`src/rtl/mu0_loader_pkg.sv`:
```
// Shared types and sizing constants for the MU0 program loader.
package mu0_loader_pkg;

  localparam int unsigned ADDR_W_DEF = 12;
  localparam int unsigned DATA_W_DEF = 16;
  localparam int unsigned MAX_WORDS  = 2 ** ADDR_W_DEF;

  typedef enum logic [3:0] {
    S_IDLE,
    S_LEN_HI,
    S_LEN_LO,
    S_DATA_HI,
    S_DATA_LO,
    S_WRITE,
    S_CHK_HI,
    S_CHK_LO,
    S_DONE,
    S_ERR
  } state_t;

endpackage

```
`src/rtl/mu0_loader_byte_pair.sv`:
```
// Joins a handshaken high byte and the following low byte into a 16-bit word.
module byte_pair (
  input  logic        sysclk,
  input  logic        ext_reset,
  input  logic        i_hs,
  input  logic        i_lo,
  input  logic [7:0]  i_byte,
  output logic [15:0] o_word,
  output logic        o_word_rdy
);

  logic [7:0] r_hi;

  always_ff @(posedge sysclk or negedge ext_reset) begin
    if (!ext_reset) begin
      r_hi <= '0;
    end else if (i_hs && !i_lo) begin
      r_hi <= i_byte;
    end
  end

  // The word is presented combinationally on the low-byte handshake cycle.
  assign o_word     = {r_hi, i_byte};
  assign o_word_rdy = i_hs & i_lo;

endmodule

```
`src/rtl/mu0_loader.sv`:
```
// Receives a LEN/data/CHK byte frame and writes it into MU0 RAM, holding the core meanwhile.
module mu0_loader
  import mu0_loader_pkg::*;
#(
  parameter int unsigned ADDR_W = ADDR_W_DEF,
  parameter int unsigned DATA_W = DATA_W_DEF
) (
  input  logic              sysclk,
  input  logic              ext_reset,
  input  logic              start,
  input  logic [7:0]        rx_data,
  input  logic              rx_valid,
  output logic              rx_ready,
  output logic              mem_we,
  output logic [ADDR_W-1:0] mem_addr,
  output logic [DATA_W-1:0] mem_wdata,
  output logic              cpu_hold,
  output logic              busy,
  output logic              done,
  output logic              err
);

  localparam int unsigned L_MAX_WORDS = 2 ** ADDR_W;

  state_t            r_state;
  state_t            w_state_nxt;
  logic [15:0]       r_len;
  logic [ADDR_W-1:0] r_index;
  logic [ADDR_W-1:0] r_addr;
  logic [15:0]       r_word;
  logic [15:0]       r_acc;
  logic              w_hs;
  logic              w_lo;
  logic              w_idle_like;
  logic              w_last;
  logic              w_len_bad;
  logic [15:0]       w_word;
  logic              w_word_rdy;

  assign w_hs        = rx_valid & rx_ready;
  assign w_lo        = (r_state == S_LEN_LO) || (r_state == S_DATA_LO) || (r_state == S_CHK_LO);
  assign w_idle_like = (r_state == S_IDLE) || (r_state == S_DONE) || (r_state == S_ERR);
  assign w_last      = (32'(r_index) == (32'(r_len) - 32'd1));
  assign w_len_bad   = (w_word == 16'h0000) || (32'(w_word) > L_MAX_WORDS);

  byte_pair u_byte_pair (
    .sysclk     (sysclk),
    .ext_reset  (ext_reset),
    .i_hs       (w_hs),
    .i_lo       (w_lo),
    .i_byte     (rx_data),
    .o_word     (w_word),
    .o_word_rdy (w_word_rdy)
  );

  always_ff @(posedge sysclk or negedge ext_reset) begin
    if (!ext_reset) begin
      r_state <= S_IDLE;
    end else begin
      r_state <= w_state_nxt;
    end
  end

  always_comb begin
    w_state_nxt = r_state;
    case (r_state)
      S_IDLE, S_DONE, S_ERR: if (start)      w_state_nxt = S_LEN_HI;
      S_LEN_HI:              if (w_hs)       w_state_nxt = S_LEN_LO;
      S_LEN_LO:              if (w_word_rdy) w_state_nxt = w_len_bad ? S_ERR : S_DATA_HI;
      S_DATA_HI:             if (w_hs)       w_state_nxt = S_DATA_LO;
      S_DATA_LO:             if (w_word_rdy) w_state_nxt = S_WRITE;
      S_WRITE:                               w_state_nxt = w_last ? S_CHK_HI : S_DATA_HI;
      S_CHK_HI:              if (w_hs)       w_state_nxt = S_CHK_LO;
      S_CHK_LO:              if (w_word_rdy) w_state_nxt = (w_word == r_acc) ? S_DONE : S_ERR;
      default:                               w_state_nxt = S_IDLE;
    endcase
  end

  // Address and data are latched on the low-byte handshake so they are stable
  // throughout WRITE and keep their value until the next word.
  always_ff @(posedge sysclk or negedge ext_reset) begin
    if (!ext_reset) begin
      r_len   <= '0;
      r_index <= '0;
      r_acc   <= '0;
      r_addr  <= '0;
      r_word  <= '0;
    end else begin
      if (w_idle_like && start) begin
        r_index <= '0;
        r_acc   <= '0;
      end
      if (r_state == S_LEN_LO && w_word_rdy) begin
        r_len <= w_word;
      end
      if (r_state == S_DATA_LO && w_word_rdy) begin
        r_addr <= r_index;
        r_word <= w_word;
      end
      if (r_state == S_WRITE) begin
        r_acc <= r_acc ^ r_word;
        if (!w_last) begin
          r_index <= r_index + 1'b1;
        end
      end
    end
  end

  assign rx_ready  = (r_state == S_LEN_HI)  || (r_state == S_LEN_LO) ||
                     (r_state == S_DATA_HI) || (r_state == S_DATA_LO) ||
                     (r_state == S_CHK_HI)  || (r_state == S_CHK_LO);
  assign mem_we    = (r_state == S_WRITE);
  assign mem_addr  = r_addr;
  assign mem_wdata = DATA_W'(r_word);
  assign busy      = !w_idle_like;
  assign done      = (r_state == S_DONE);
  assign err       = (r_state == S_ERR);
  assign cpu_hold  = (r_state != S_DONE);

endmodule

```
`config.mk`:
```
export PLATFORM = ihp-sg13g2
export DESIGN_NAME = mu0_loader
export DESIGN_NICKNAME = d
export VERILOG_FILES = /design/src/rtl/mu0_loader_pkg.sv /design/src/rtl/mu0_loader_byte_pair.sv /design/src/rtl/mu0_loader.sv
export SDC_FILE = /design/constraint.sdc
export NUM_CORES = 1
export LEC_CHECK = 0
export ABC_AREA = 1
export BUFFER_PORTS_ARGS = -buffer_cell sg13g2_buf_2
export CAP_MARGIN = 25
export CORE_MARGIN = 20
export CORE_UTILIZATION = 42
export DETAILED_ROUTE_END_ITERATION = 6
export PLACE_DENSITY = 0.61
export SYNTH_ARGS = -nofsm -noshare
export SYNTH_HDL_FRONTEND = slang
export SYNTH_SLANG_ARGS = --single-unit
```
`constraint.sdc`:
```
create_clock -name sysclk -period 2.5 [get_ports sysclk]
set_clock_uncertainty 0.2 [all_clocks]
set_input_delay 0.125 -clock sysclk [delete_from_list [all_inputs] [get_ports sysclk]]
set_output_delay 0.125 -clock sysclk [all_outputs]
set_load 0.02 [all_outputs]
```
# ---- After elaboration in Yosys (flattened, before gate mapping)
# Index checks and enable logic that the tools add are counted.
# W data, S select, Z words.
dict set report op_classes {
  reduce_logical 21
  muxes 16
  n_eq_ne 19
  add_sub_neg 2
  bitwise 3
  order_cmp 1
}
# op count
set op_table {}
lappend op_table {{$mux W12} 3}
lappend op_table {{$eq A12 B32 Y1} 1}
lappend op_table {{$mux W16} 2}
lappend op_table {{$mux W4} 8}
lappend op_table {{$pmux W4 S8} 1}
lappend op_table {{$sub A16 B1 Y17 const B} 1}
lappend op_table {{$eq A16 B16 Y1} 1}
lappend op_table {{$eq A4 B3 Y1 const B} 4}
lappend op_table {{$gt A16 B13 Y1 const B} 1}
lappend op_table {{$logic_not A16 Y1} 1}
lappend op_table {{$xor A16 B16 Y16} 1}
lappend op_table {{$add A12 B1 Y12 const B} 1}
lappend op_table {{$logic_or A1 B1 Y1} 10}
lappend op_table {{$eq A4 B2 Y1 const B} 2}
lappend op_table {{$eq A4 B4 Y1 const B} 2}
lappend op_table {{$ne A2 B2 Y1 const B} 4}
lappend op_table {{$reduce_and A7 Y1} 1}
lappend op_table {{$ne A2 B1 Y1 const B} 3}
lappend op_table {{$eq A4 B1 Y1 const B} 1}
lappend op_table {{$logic_and A1 B1 Y1} 4}
lappend op_table {{$logic_not A4 Y1} 1}
lappend op_table {{$ne A4 B4 Y1 const B} 1}
lappend op_table {{$mux W3} 1}
lappend op_table {{$reduce_or A3 Y1} 1}
lappend op_table {{other kinds (4)} 6}
dict set report totals {
  register_bits 84
  elab_cells 69
  output_inout_bits 34
  in_bits 12
}

# ---- Depth between registers and ports, before layout
# Gate-level depths: netlist (run 1).
dict set report logic_depth {
  word_depth 10
  depth_mapped 19
  ltp_nobuf 17
}

# ---- Cells and area by module
# A second synthesis (run 1) with hierarchy kept.
dict set report hier_totals {
  hier_cells 555
  hier_area_um2 8238.9
}
# module area_each_um2 n_inst cells_each seq_area_each_um2
set modules_own_cells {}
lappend modules_own_cells {mu0_loader 7496.8 1 510 3723.1}
lappend modules_own_cells {byte_pair 742.1 1 45 391.9}

# ---- Worst setup path before layout (run 1)
# No wires, ideal clock.
dict set report synth_timing {
  kind {register to register}
  start {reg r_state[0]}
  end {reg r_acc[14]}
  path_buffers 2
  setup_slack_ns 0.709
  synth_period_minus_slack_ns 1.791
  stages_incl_launch_ff 11
  t_required_ns 2.178
  arrival_time_ns 1.469
  cell_sequence {dfrbpq_1 > inv_1 > nor2_1 > inv_1 > nor3_1 > nor2_1 > nor2_1 > or2_1 > buf_1 > buf_2 > o21ai_1}
}
# element line_no
set synth_rtl {}
lappend synth_rtl {{start: declaration} mu0_loader.sv:25} ;# state_t r_state;
lappend synth_rtl {{start signal: assignment} mu0_loader.sv:60} ;# r_state <= w_state_nxt;
lappend synth_rtl {{$eq A4 B4 Y1} --}
lappend synth_rtl {{net err} mu0_loader.sv:20} ;# output logic err
lappend synth_rtl {{$logic_or A1 B1 Y1} mu0_loader.sv:42} ;# assign w_idle_like = (r_state == S_IDLE) || (r_state == S_DONE) || (r_state == S_ERR);
lappend synth_rtl {{$logic_and A1 B1 Y1} mu0_loader.sv:89} ;# if (w_idle_like && start) begin
lappend synth_rtl {{$reduce_bool A2 Y1 (no line)} --}
lappend synth_rtl {{end signal: assignment} mu0_loader.sv:101} ;# r_acc <= r_acc ^ r_word;
lappend synth_rtl {{end: declaration} mu0_loader.sv:31} ;# logic [15:0] r_acc;
# The timed path passes the listed nets, and every way through them passes these cells.
# A chain may end at the register's enable or synchronous reset.

# ---- Worst setup path after layout (run 1)
dict set report layout_timing {
  start {reg r_len[1]}
  end {reg r_index[1]}
}
dict set report layout_via {
  elab_chain_len 4
}
# element line_no
set layout_rtl {}
lappend layout_rtl {{start: declaration} mu0_loader.sv:27} ;# logic [15:0] r_len;
lappend layout_rtl {{start signal: assignment} mu0_loader.sv:94} ;# r_len <= w_word;
lappend layout_rtl {{$sub A16 B1 Y17} mu0_loader.sv:43} ;# assign w_last = (32'(r_index) == (32'(r_len) - 32'd1));
lappend layout_rtl {{$eq A12 B32 Y1} mu0_loader.sv:43}
lappend layout_rtl {{$mux W12} mu0_loader.sv:102} ;# if (!w_last) begin
lappend layout_rtl {{$mux W12} mu0_loader.sv:100} ;# if (r_state == S_WRITE) begin
lappend layout_rtl {{end signal: assignment} mu0_loader.sv:103} ;# r_index <= r_index + 1'b1;
lappend layout_rtl {{end: declaration} mu0_loader.sv:28} ;# logic [ADDR_W-1:0] r_index;
# No other way between the ends.

==> results.yml, run 1 <==
status:
  status: "complete, but fails checks"
  violations: "fanout limit"
die:
  dieArea_um2: 31900
  start_util_pct: 44.2
  nWellTaps: 0
  core-area_um2: 18300
  io_pins: 46
  die_h_um: 179
  fp.dieW_um: 179
  rows: 35
worst_setup_path:
  cp-start-kind: "register"
  endpoint_kind: "register"
  path_cells: "nor2_2 -> nand4_1 -> nor3_2 -> nand4_1 -> nor3_1 -> nor3_1 -> nor2_2 -> nand3_1 -> nand2_2 -> buf_2 -> nand2_1 -> nand2_1"
  crit_type: "reg -> reg"
  critPathArrivalTime_ns: 2.21
  crit_required_ns: 2.52
  critPathLaunch: "r_len[1]"
  slowest_stage: "nand4_1"
  r2r-end: "r_index[1]"
  ff2ff_setup_slack_ns: 0.30
  ff2ff_path_depth: 12
  path_max_fanout: 8
  r2r-start: "r_len[1]"
  cp-endpoint: "r_index[1]"
  slowest_delay_ns: 0.23
sta:
  drv_fanout: 1
  max_slew.worst_pin.slew_ns: 0.343
  setup_viol: 0
  final_hold_viol_count: 0
  finalMaxSlewViolations: 0
  fin_crit_ns: 2.20
  finalCritPeriodShare_pct: 87.8
  max_freq_mhz: 455
  setup_tns_ns: 0
  maxSlewHeadroom_pct: 86.3
  rsz0062_at_grt: "false"
cells_and_area:
  area_growth_pct: 14.5
  final_cell_mix: "nand2_1 (117), dfrbpq_1 (84), inv_1 (80)"
  instances_no_fill: 644
  antenna_cells: 0
  n_fill_cell: 1075
  drive_gt1_share_pct: 14.8
  fin_nets: 646
  final_common_cell: "nand2_1"
clock_tree:
  cts.sinks: 84
  cts_max_level: 4
  cts_tree: "done"
  clk_latency_ns: 0.34
  cts_setup_buffers: 0
  path_clk_slew_ns: 0.04
  cts_resized: 0
  clk_path_buf_depth: 2
  cts_buffers: 17
  cts_hold_buf: 11
  clock-root-buffer: "buf_4"
grt:
  grt_usage_pct: 6.46
  antenna_found_initial: 0
  grt_pass1_wl_mm: 23.7
  grt_pass1_vias: 3885
  grt_overflow: 0
  grt_start_max_net_pins: 17
yosys:
  synth-seq-area-share_pct: 51.0
  yosys_warnings: 1
  syn_avg_cell_area_um2: 15.0
  synth_top_cell_by_area: "dfrbpq_1"
  ys_top_cells_by_area: "dfrbpq_1 (51%), nand2_1 (11%), o21ai_1 (7.9%)"
  synth.distinct_cells: 27
  synth-main-ff-cell: "dfrbpq_1"
  synth_top_area_share_pct: 51.0
  syn_nets: 550
  synthCells: 538
  synth_area_um2: 8080
  ys_seq_elements: 84
detailed_routing:
  routed_wl_mm: 14.6
  ant_nets: 0
  vias: 3583
  vias_per_cell: 5.56
  remaining_drc_errors: 0
  drtIter0Drc: 123
  wire_per_inst_um: 22.6
  first_pass_iters: 4
worst_hold_path:
  hold_class: "reg -> reg"
pwr:
  p_leak_nw: 607
  ir_drop_uv: 6180
  power.density_nw_per_um2: 532
placed_design:
  dp.cells: 604
  numPortBuffers: 45
  dp_hpwl_mm: 11.4
  routabilityCongestion: 0.524
run:
  cap_viol_max_count: 0
[cells by family (layout without fill, tap and decap cells)]
family                 after synthesis  count (layout)  synth area share (%)
AND/OR/NAND/NOR                    237             237                  24.2
AO/OA/AOI/OAI                       84              84                  9.86
flip-flops                          84              84                  51.0
buffers and inverters               87             193                  6.70
XOR/XNOR                            46              46                  8.27
[per-stage QoR]
step | setup slack [ns] | area [µm²] | power, mW | utilization (%) | hold WS (ns)
final | 0.304 | 9250 | 4.92 | 50.6 | 0.0888
after global routing | 0.0000806 | 9250 | 5.21 | 50.6 | 0.105
after CTS | 0.290 | 9250 | 4.96 | 50.6 | 0.0925
after detailed placement | 0.308 | 8610 | 4.08 | 47.1 | 0.0819
after global placement | 0.440 | 8610 | 4.05 | 47.1 | 0.0775
after floorplan | 0.709 | 8080 | 3.65 | - | 0.0220
[area by class of cell]
class	count	area (µm²)	share of cell area (%)
repair buffers	96	887	9.59
flip-flops and latches	84	4120	44.5
clock buffers	17	392	4.24
clock inverters	12	65.3	0.706
multi-input cells	367	3420	37.0
inverters	68	370	4.00
[sequential cells by signal, indices dropped and copies added (netlist names)]
| register | cells |
|---|---|
| r_len | 16 |
| u_byte_pair.r_hi | 8 |
| mem_wdata | 16 |
| r_acc | 16 |
| mem_addr | 12 |
| r_state | 4 |
| r_index | 12 |
[synthesized netlist by cell type (2+ instances only)]
master and count:
dfrbpq_1 84, a22oi_1 7, nor4_1 5, nand3_1 26, nor3_1 8, nor2_2 3, nand2b_1 3, nand2_1 117
nor2_1 39, nor3_2 3, nand2_2 21, xnor2_1 21, xor2_1 25, a21oi_1 3, inv_1 68, a221oi_1 2
a21oi_2 2, nor2b_2 2, nand4_1 4, buf_4 2, buf_1 15, o21ai_1 70, nor2b_1 4
[power breakdown]
group | internal (mW) | switching [mW]
combinational | 0.578 | 0.814
sequential | 2.41 | 0.268
clock | 0.497 | 0.360
[per-layer routing]
| layer | routed length (µm) | GRT usage (%) |
|---|---|---|
| Metal2 | 7580 | 15.4 |
| Metal3 | 6740 | 10.9 |
| Metal4 | 241 | 0 |
| Metal5 | 0 | 0 |
[critical path, delay by kind of cell (launching register included)]
kind	cells	cell delay, ns
DFF	1	0.22
and+or+nand+nor	11	1.47
buffers and inverters	1	0.19
[worst min path at each step]
| stage | to | start | cells past startpoint |
|---|---|---|---|
| finish | mem_addr[4] | mem_addr[4] | 2 |
| global route | mem_addr[6] | mem_addr[6] | 2 |
| CTS | mem_addr[4] | mem_addr[4] | 2 |
| detailed placement | mem_addr[2] | mem_addr[2] | 2 |
| global placement | r_len[14] | r_len[14] | 2 |
| floorplan | mem_addr[0] | ext_reset | 0 |
Power figures use the tool's default switching activity.
==> run 2: changes to the inputs <==
--- a/config.mk
+++ b/config.mk
@@ -12,6 +12,7 @@
 export CORE_UTILIZATION = 42
 export DETAILED_ROUTE_END_ITERATION = 6
 export PLACE_DENSITY = 0.61
+export SETUP_SLACK_MARGIN = 0.5
 export SYNTH_ARGS = -nofsm -noshare
 export SYNTH_HDL_FRONTEND = slang
 export SYNTH_SLANG_ARGS = --single-unit
==> run 2 against run 1 <==
Against the previous run:
- the run still ends with fanout limit unresolved
- total power grew 1.6%
- clock power barely moved
- non-clock buffer count grew 15
- critical path depth increased by 3
- global-route usage is essentially flat
==> results.yml, run 2 (synthesis results as in run 1) <==
die:
  dieArea_um2: 31900
  fp.dieW_um: 179
  die_h_um: 179
  core-area_um2: 18300
  nWellTaps: 0
  start_util_pct: 44.2
  io_pins: 46
  rows: 35
cells_and_area:
  final_common_cell: "nand2_1"
  n_fill_cell: 1068
  area_growth_pct: 16.9
  fin_nets: 661
  final_cell_mix: "nand2_1 (114), dfrbpq_1 (82), inv_1 (80)"
  drive_gt1_share_pct: 16.7
  multi_input_area_um2: 3440
  antenna_cells: 0
  seq_area_um2: 4120
  instances_no_fill: 659
sta:
  finalCritPeriodShare_pct: 74.5
  setup_viol: 0
  rsz0062_at_grt: "true"
  fin_crit_ns: 1.86
  hold_slack_ns: 0.0880
  finalMaxSlewViolations: 0
  setup_tns_ns: 0
  maxSlewHeadroom_pct: 86.7
  drv_fanout: 1
  max_freq_mhz: 537
  final_hold_viol_count: 0
  max_slew.worst_pin.slew_ns: 0.334
clock_tree:
  cts_tree: "done"
  path_clk_slew_ns: 0.04
  clk_path_buf_depth: 2
  cts_buffers: 17
  clk_latency_ns: 0.33
  clock-root-buffer: "buf_4"
  cts.sinks: 84
  cts_max_level: 4
grt:
  grt_pass1_vias: 3911
  antenna_found_initial: 0
  grt_overflow: 0
  grt_usage_pct: 6.48
  grt_start_max_net_pins: 17
  grt_pass1_wl_mm: 23.8
placed_design:
  dp_hpwl_mm: 11.4
  routabilityCongestion: 0.524
  dp.cells: 604
  numPortBuffers: 45
worst_setup_path:
  path_max_fanout: 4
  crit_type: "reg -> reg"
  critPathArrivalTime_ns: 1.88
  cp-start-kind: "register"
  endpoint_kind: "register"
  crit_required_ns: 2.52
run:
  cap_viol_max_count: 0
detailed_routing:
  vias_per_cell: 5.56
  vias: 3665
  ant_nets: 0
  first_pass_iters: 4
  wire_per_inst_um: 22.4
  wl_metal3_mm: 6.78
  wirelength_metal2_mm: 7.80
  remaining_drc_errors: 0
  wl_metal4_um: 147
  routed_wl_mm: 14.7
  drtIter0Drc: 132
pwr:
  ir_drop_uv: 6730
  power.density_nw_per_um2: 530
  p_leak_nw: 597
status:
  status: "complete, but fails checks"
  violations: "fanout limit"
worst_hold_path:
  hold_class: "reg -> reg"
run 2: final cells by class:
| cell class | instances | area share [%] |
|---|---|---|
| clock buffers | 17 | 4.15 |
| clock inverters | 12 | 0.692 |
| inverters | 68 | 3.92 |
| multi-input cells | 367 | 36.4 |
| flip-flops and latches | 84 | 43.6 |
| repair buffers | 111 | 11.2 |
run 2: worst paths after layout:
kind	end	slack, ns	cells past startpoint	start
setup / recovery	r_index[9]	0.64	15	r_len[2]
hold / removal	mem_addr[6]	0.09	2	mem_addr[6]
setup reg to reg	r_index[9]	0.64	15	r_len[2]
hold reg to reg	mem_addr[6]	0.09	2	mem_addr[6]
min in group asynchronous	r_acc[5]	0.21	2	ext_reset
max in group asynchronous	mem_wdata[15]	1.30	4	ext_reset
run 2: repair_timing:
action,4_1_cts,5_1_grt
pin swaps,5,16
endpoints found under the hold margin,32,0
hold buffers,11,0
setup buffers,5,10
cloned,0,0
resized for setup,1,16
setup endpoints to repair,13,24
run 2: stage by stage:
stage | util [%] | worst slack, ns | power, mW | area, µm²
floorplan | - | 0.709 | 3.65 | 8080
global route | 51.6 | 0.456 | 5.30 | 9440
finish | 51.6 | 0.637 | 5.00 | 9440
CTS | 50.8 | 0.517 | 4.99 | 9300
global placement | 47.1 | 0.440 | 4.05 | 8610
detailed placement | 47.1 | 0.308 | 4.08 | 8610
run 2: per-layer routing:
layer	up-vias	GRT usage (%)	part of all wire, %
Metal1	2014	-	-
Metal2	1621	15.5	53
Metal5	-	0	0
Metal4	0	0	1.0
Metal3	30	10.9	46
run 2: worst max-delay path: stages, from the launching register on:
cell,delay [ns]
dfrbpq_1,0.19
inv_1,0.09
nand3_1,0.14
nor3_2,0.14
nand3_1,0.10
buf_4,0.11
nor3_2,0.09
nand2_2,0.08
nor2_2,0.07
a21oi_2,0.04
nor2_2,0.06
nand3_1,0.12
buf_2,0.13
buf_8,0.08
nand3_1,0.06
nand2_2,0.05
run 2: report_power, final:
part	switching [mW]	total, mW	internal, mW
sequential	0.267	2.68	2.41
clock	0.360	0.857	0.497
combinational	0.838	1.47	0.633
total	1.46	5.00	3.54
==> run 3: changes to the inputs <==
--- a/config.mk
+++ b/config.mk
@@ -11,7 +11,7 @@
 export CORE_MARGIN = 20
 export CORE_UTILIZATION = 42
 export DETAILED_ROUTE_END_ITERATION = 6
-export PLACE_DENSITY = 0.61
+export PLACE_DENSITY = 0.64
 export SETUP_SLACK_MARGIN = 0.5
 export SYNTH_ARGS = -nofsm -noshare
 export SYNTH_HDL_FRONTEND = slang
==> constraint.sdc (replaced) <==
create_clock -name sysclk -period 1.7 [get_ports sysclk]
set_clock_uncertainty 0.2 [all_clocks]
set_input_delay 0.085 -clock sysclk [delete_from_list [all_inputs] [get_ports sysclk]]
set_output_delay 0.085 -clock sysclk [all_outputs]
set_load 0.02 [all_outputs]
==> run 3 against run 2 <==
Against the previous run:
- the run ends with fanout limit, setup timing unresolved
- highest routed layer unchanged
- non-clock buffer count is 72 higher
- worst hold slack got worse by 0.068 ns
- critical path type unchanged
- combinational power up 120%
- total power rose by 69%
- largest power group unchanged
- die area is the same
- via count up 9.8%
- global-route usage up 0.75 points
- sequential power up 47%
- core utilization is 10 points higher
- fmax grew 2.8%
==> results.yml, run 3 (synthesis results as in run 1) <==
status:
  status: "complete, but fails checks"
  violations: "fanout limit, setup timing"
die:
  start_util_pct: 44.2
  core-area_um2: 18300
  fp.dieW_um: 179
  io_pins: 46
  rows: 35
  dieArea_um2: 31900
  die_h_um: 179
  nWellTaps: 0
worst_hold_path:
  hold_class: "in -> reg"
  hold_start: "rx_data[0]"
sta:
  hold_slack_ns: 0.0201
  drv_fanout: 1
  setup_viol: 14
  rsz0062_at_grt: "true"
  max_freq_mhz: 551
  finalMaxSlewViolations: 0
  setup_ws_ns: -0.114
  finalCritPeriodShare_pct: 107
  fin_crit_ns: 1.81
  maxSlewHeadroom_pct: 90.4
  max_slew.worst_pin.slew_ns: 0.240
  final_hold_viol_count: 0
pwr:
  p_int_mw: 5.99
  swShare_pct: 29.4
  p_sw_mw: 2.49
  power.density_nw_per_um2: 751
  combPwrFrac_pct: 38.5
  power_frac_seq_pct: 46.4
  p_leak_nw: 529
  ir_drop_uv: 8530
  p_clk_share_pct: 15.1
detailed_routing:
  vias: 4023
  remaining_drc_errors: 0
  first_pass_iters: 4
  drtIter0Drc: 156
  ant_nets: 0
  wire_per_inst_um: 22.8
  routed_wl_mm: 16.8
  vias_per_cell: 5.48
cells_and_area:
  final_cell_mix: "dfrbpq_1 (79), nand2_2 (74), inv_1 (71), buf_1 (71), o21ai_1 (70)"
  final_common_cell: "dfrbpq_1"
  drive_gt1_share_pct: 32.4
  antenna_cells: 0
  area_growth_pct: 39.7
  fin_area_um2: 11300
  fin_nets: 733
clock_tree:
  cts_max_level: 4
  cts.sinks: 84
  path_clk_slew_ns: 0.03
  cts_tree: "done"
  clk_path_buf_depth: 2
  cts_buffers: 17
  clk_latency_ns: 0.34
  clock-root-buffer: "buf_4"
worst_setup_path:
  critPathArrivalTime_ns: 1.83
  path_max_fanout: 6
  crit_type: "reg -> reg"
  r2r-start: "r_len[0]"
  critPathLaunch: "r_len[0]"
  crit_required_ns: 1.72
  endpoint_kind: "register"
  cp-start-kind: "register"
placed_design:
  place_area_um2: 9120
  numPortBuffers: 45
  dp_slack_ns: -0.0883
  routabilityCongestion: 0.523
  dp_hpwl_mm: 12.4
grt:
  antenna_found_initial: 0
  grt_pass1_vias: 4082
  grt_usage_pct: 7.23
  grt_pass1_wl_mm: 26.2
  grt_overflow: 0
  grt_start_max_net_pins: 17
run:
  cap_viol_max_count: 0
-- run 3: changes by cell type in the layout (fill, tap and decap cells not counted), moves of 6 or more --
| cell | previous run | this run |
|---|---|---|
| inv_2 | 0 | 8 |
| buf_8 | 19 | 48 |
| inv_1 | 80 | 71 |
| nand2_2 | 24 | 74 |
| nor2_1 | 37 | 25 |
| buf_1 | 45 | 71 |
| nand2_1 | 114 | 64 |
| nor2_2 | 5 | 17 |
| buf_2 | 50 | 56 |
| buf_16 | 0 | 14 |
-- run 3: cell type report --
cell class,count,area (µm²)
Clock buffer,20,414
Clock inverter,12,65.3
Fill cell,937,7000
Inverter,68,390
Multi-Input combinational cell,367,3690
Sequential cell,84,4120
Timing Repair Buffer,183,2600
-- run 3: stage by stage --
step / TNS [ns] / std cells / total power, mW / utilization (%)
CTS: -0.818 / 714 / 8.16 / 59.1
global route: -3.91 / 734 / 8.92 / 61.7
floorplan: -0.0316 / 538 / 5.58 / -
finish: -1.43 / 734 / 8.48 / 61.7
detailed placement: -0.992 / 645 / 6.31 / 49.8
global placement: -0.312 / 645 / 6.24 / 49.8
-- run 3: final timing paths --
| check | slack [ns] | cells past startpoint | end |
|---|---|---|---|
| setup / recovery | -0.11 | 19 | r_index[3] |
| hold / removal | 0.02 | 7 | r_state[1] |
| setup reg to reg | -0.11 | 19 | r_index[3] |
| hold reg to reg | 0.08 | 2 | mem_addr[5] |
| max in group asynchronous | 0.61 | 4 | r_state[2] |
| min in group asynchronous | 0.16 | 2 | r_acc[6] |
-- run 3: power groups by stage --
stage          Clock (mW)  Sequential, mW  Combinational [mW]
2_1_floorplan           0            3.96                1.62
3_3_place_gp            0            3.94                2.30
3_5_place_dp            0            3.96                2.36
4_1_cts              1.31            3.93                2.93
5_1_grt              1.39            3.98                3.55
6_report             1.28            3.93                3.27
-- run 3: metal layers --
metal | wire length, µm | global-route usage [%] | vias up
Metal5 | 0 | 0 | -
Metal4 | 331 | 0.0571 | 0
Metal3 | 7480 | 11.8 | 59
Metal2 | 8950 | 17.7 | 1797
Metal1 | - | - | 2167
-- run 3: critical path, stage by stage (launching register included) --
cell,delay [ns]
dfrbpq_2,0.19
buf_1,0.07
buf_2,0.08
nand2_1,0.04
nor2b_1,0.10
nand2_1,0.07
nor2_1,0.07
nand2_1,0.07
nor2_2,0.06
nand2_2,0.05
nor2_2,0.05
nand2_1,0.06
nor2b_2,0.07
nand2_2,0.06
nor2b_2,0.05
nand3_1,0.13
nand2_2,0.11
buf_8,0.10
nand2_2,0.05
nand2_2,0.03
-- run 3: timing repair --
| action | in CTS | in global routing |
|---|---|---|
| hold buffers | 11 | 0 |
| setup endpoints to repair | 90 | 90 |
| pin swaps | 13 | 15 |
| hold endpoints to repair | 45 | 0 |
| resized for setup | 100 | 53 |
| setup buffers | 26 | 20 |
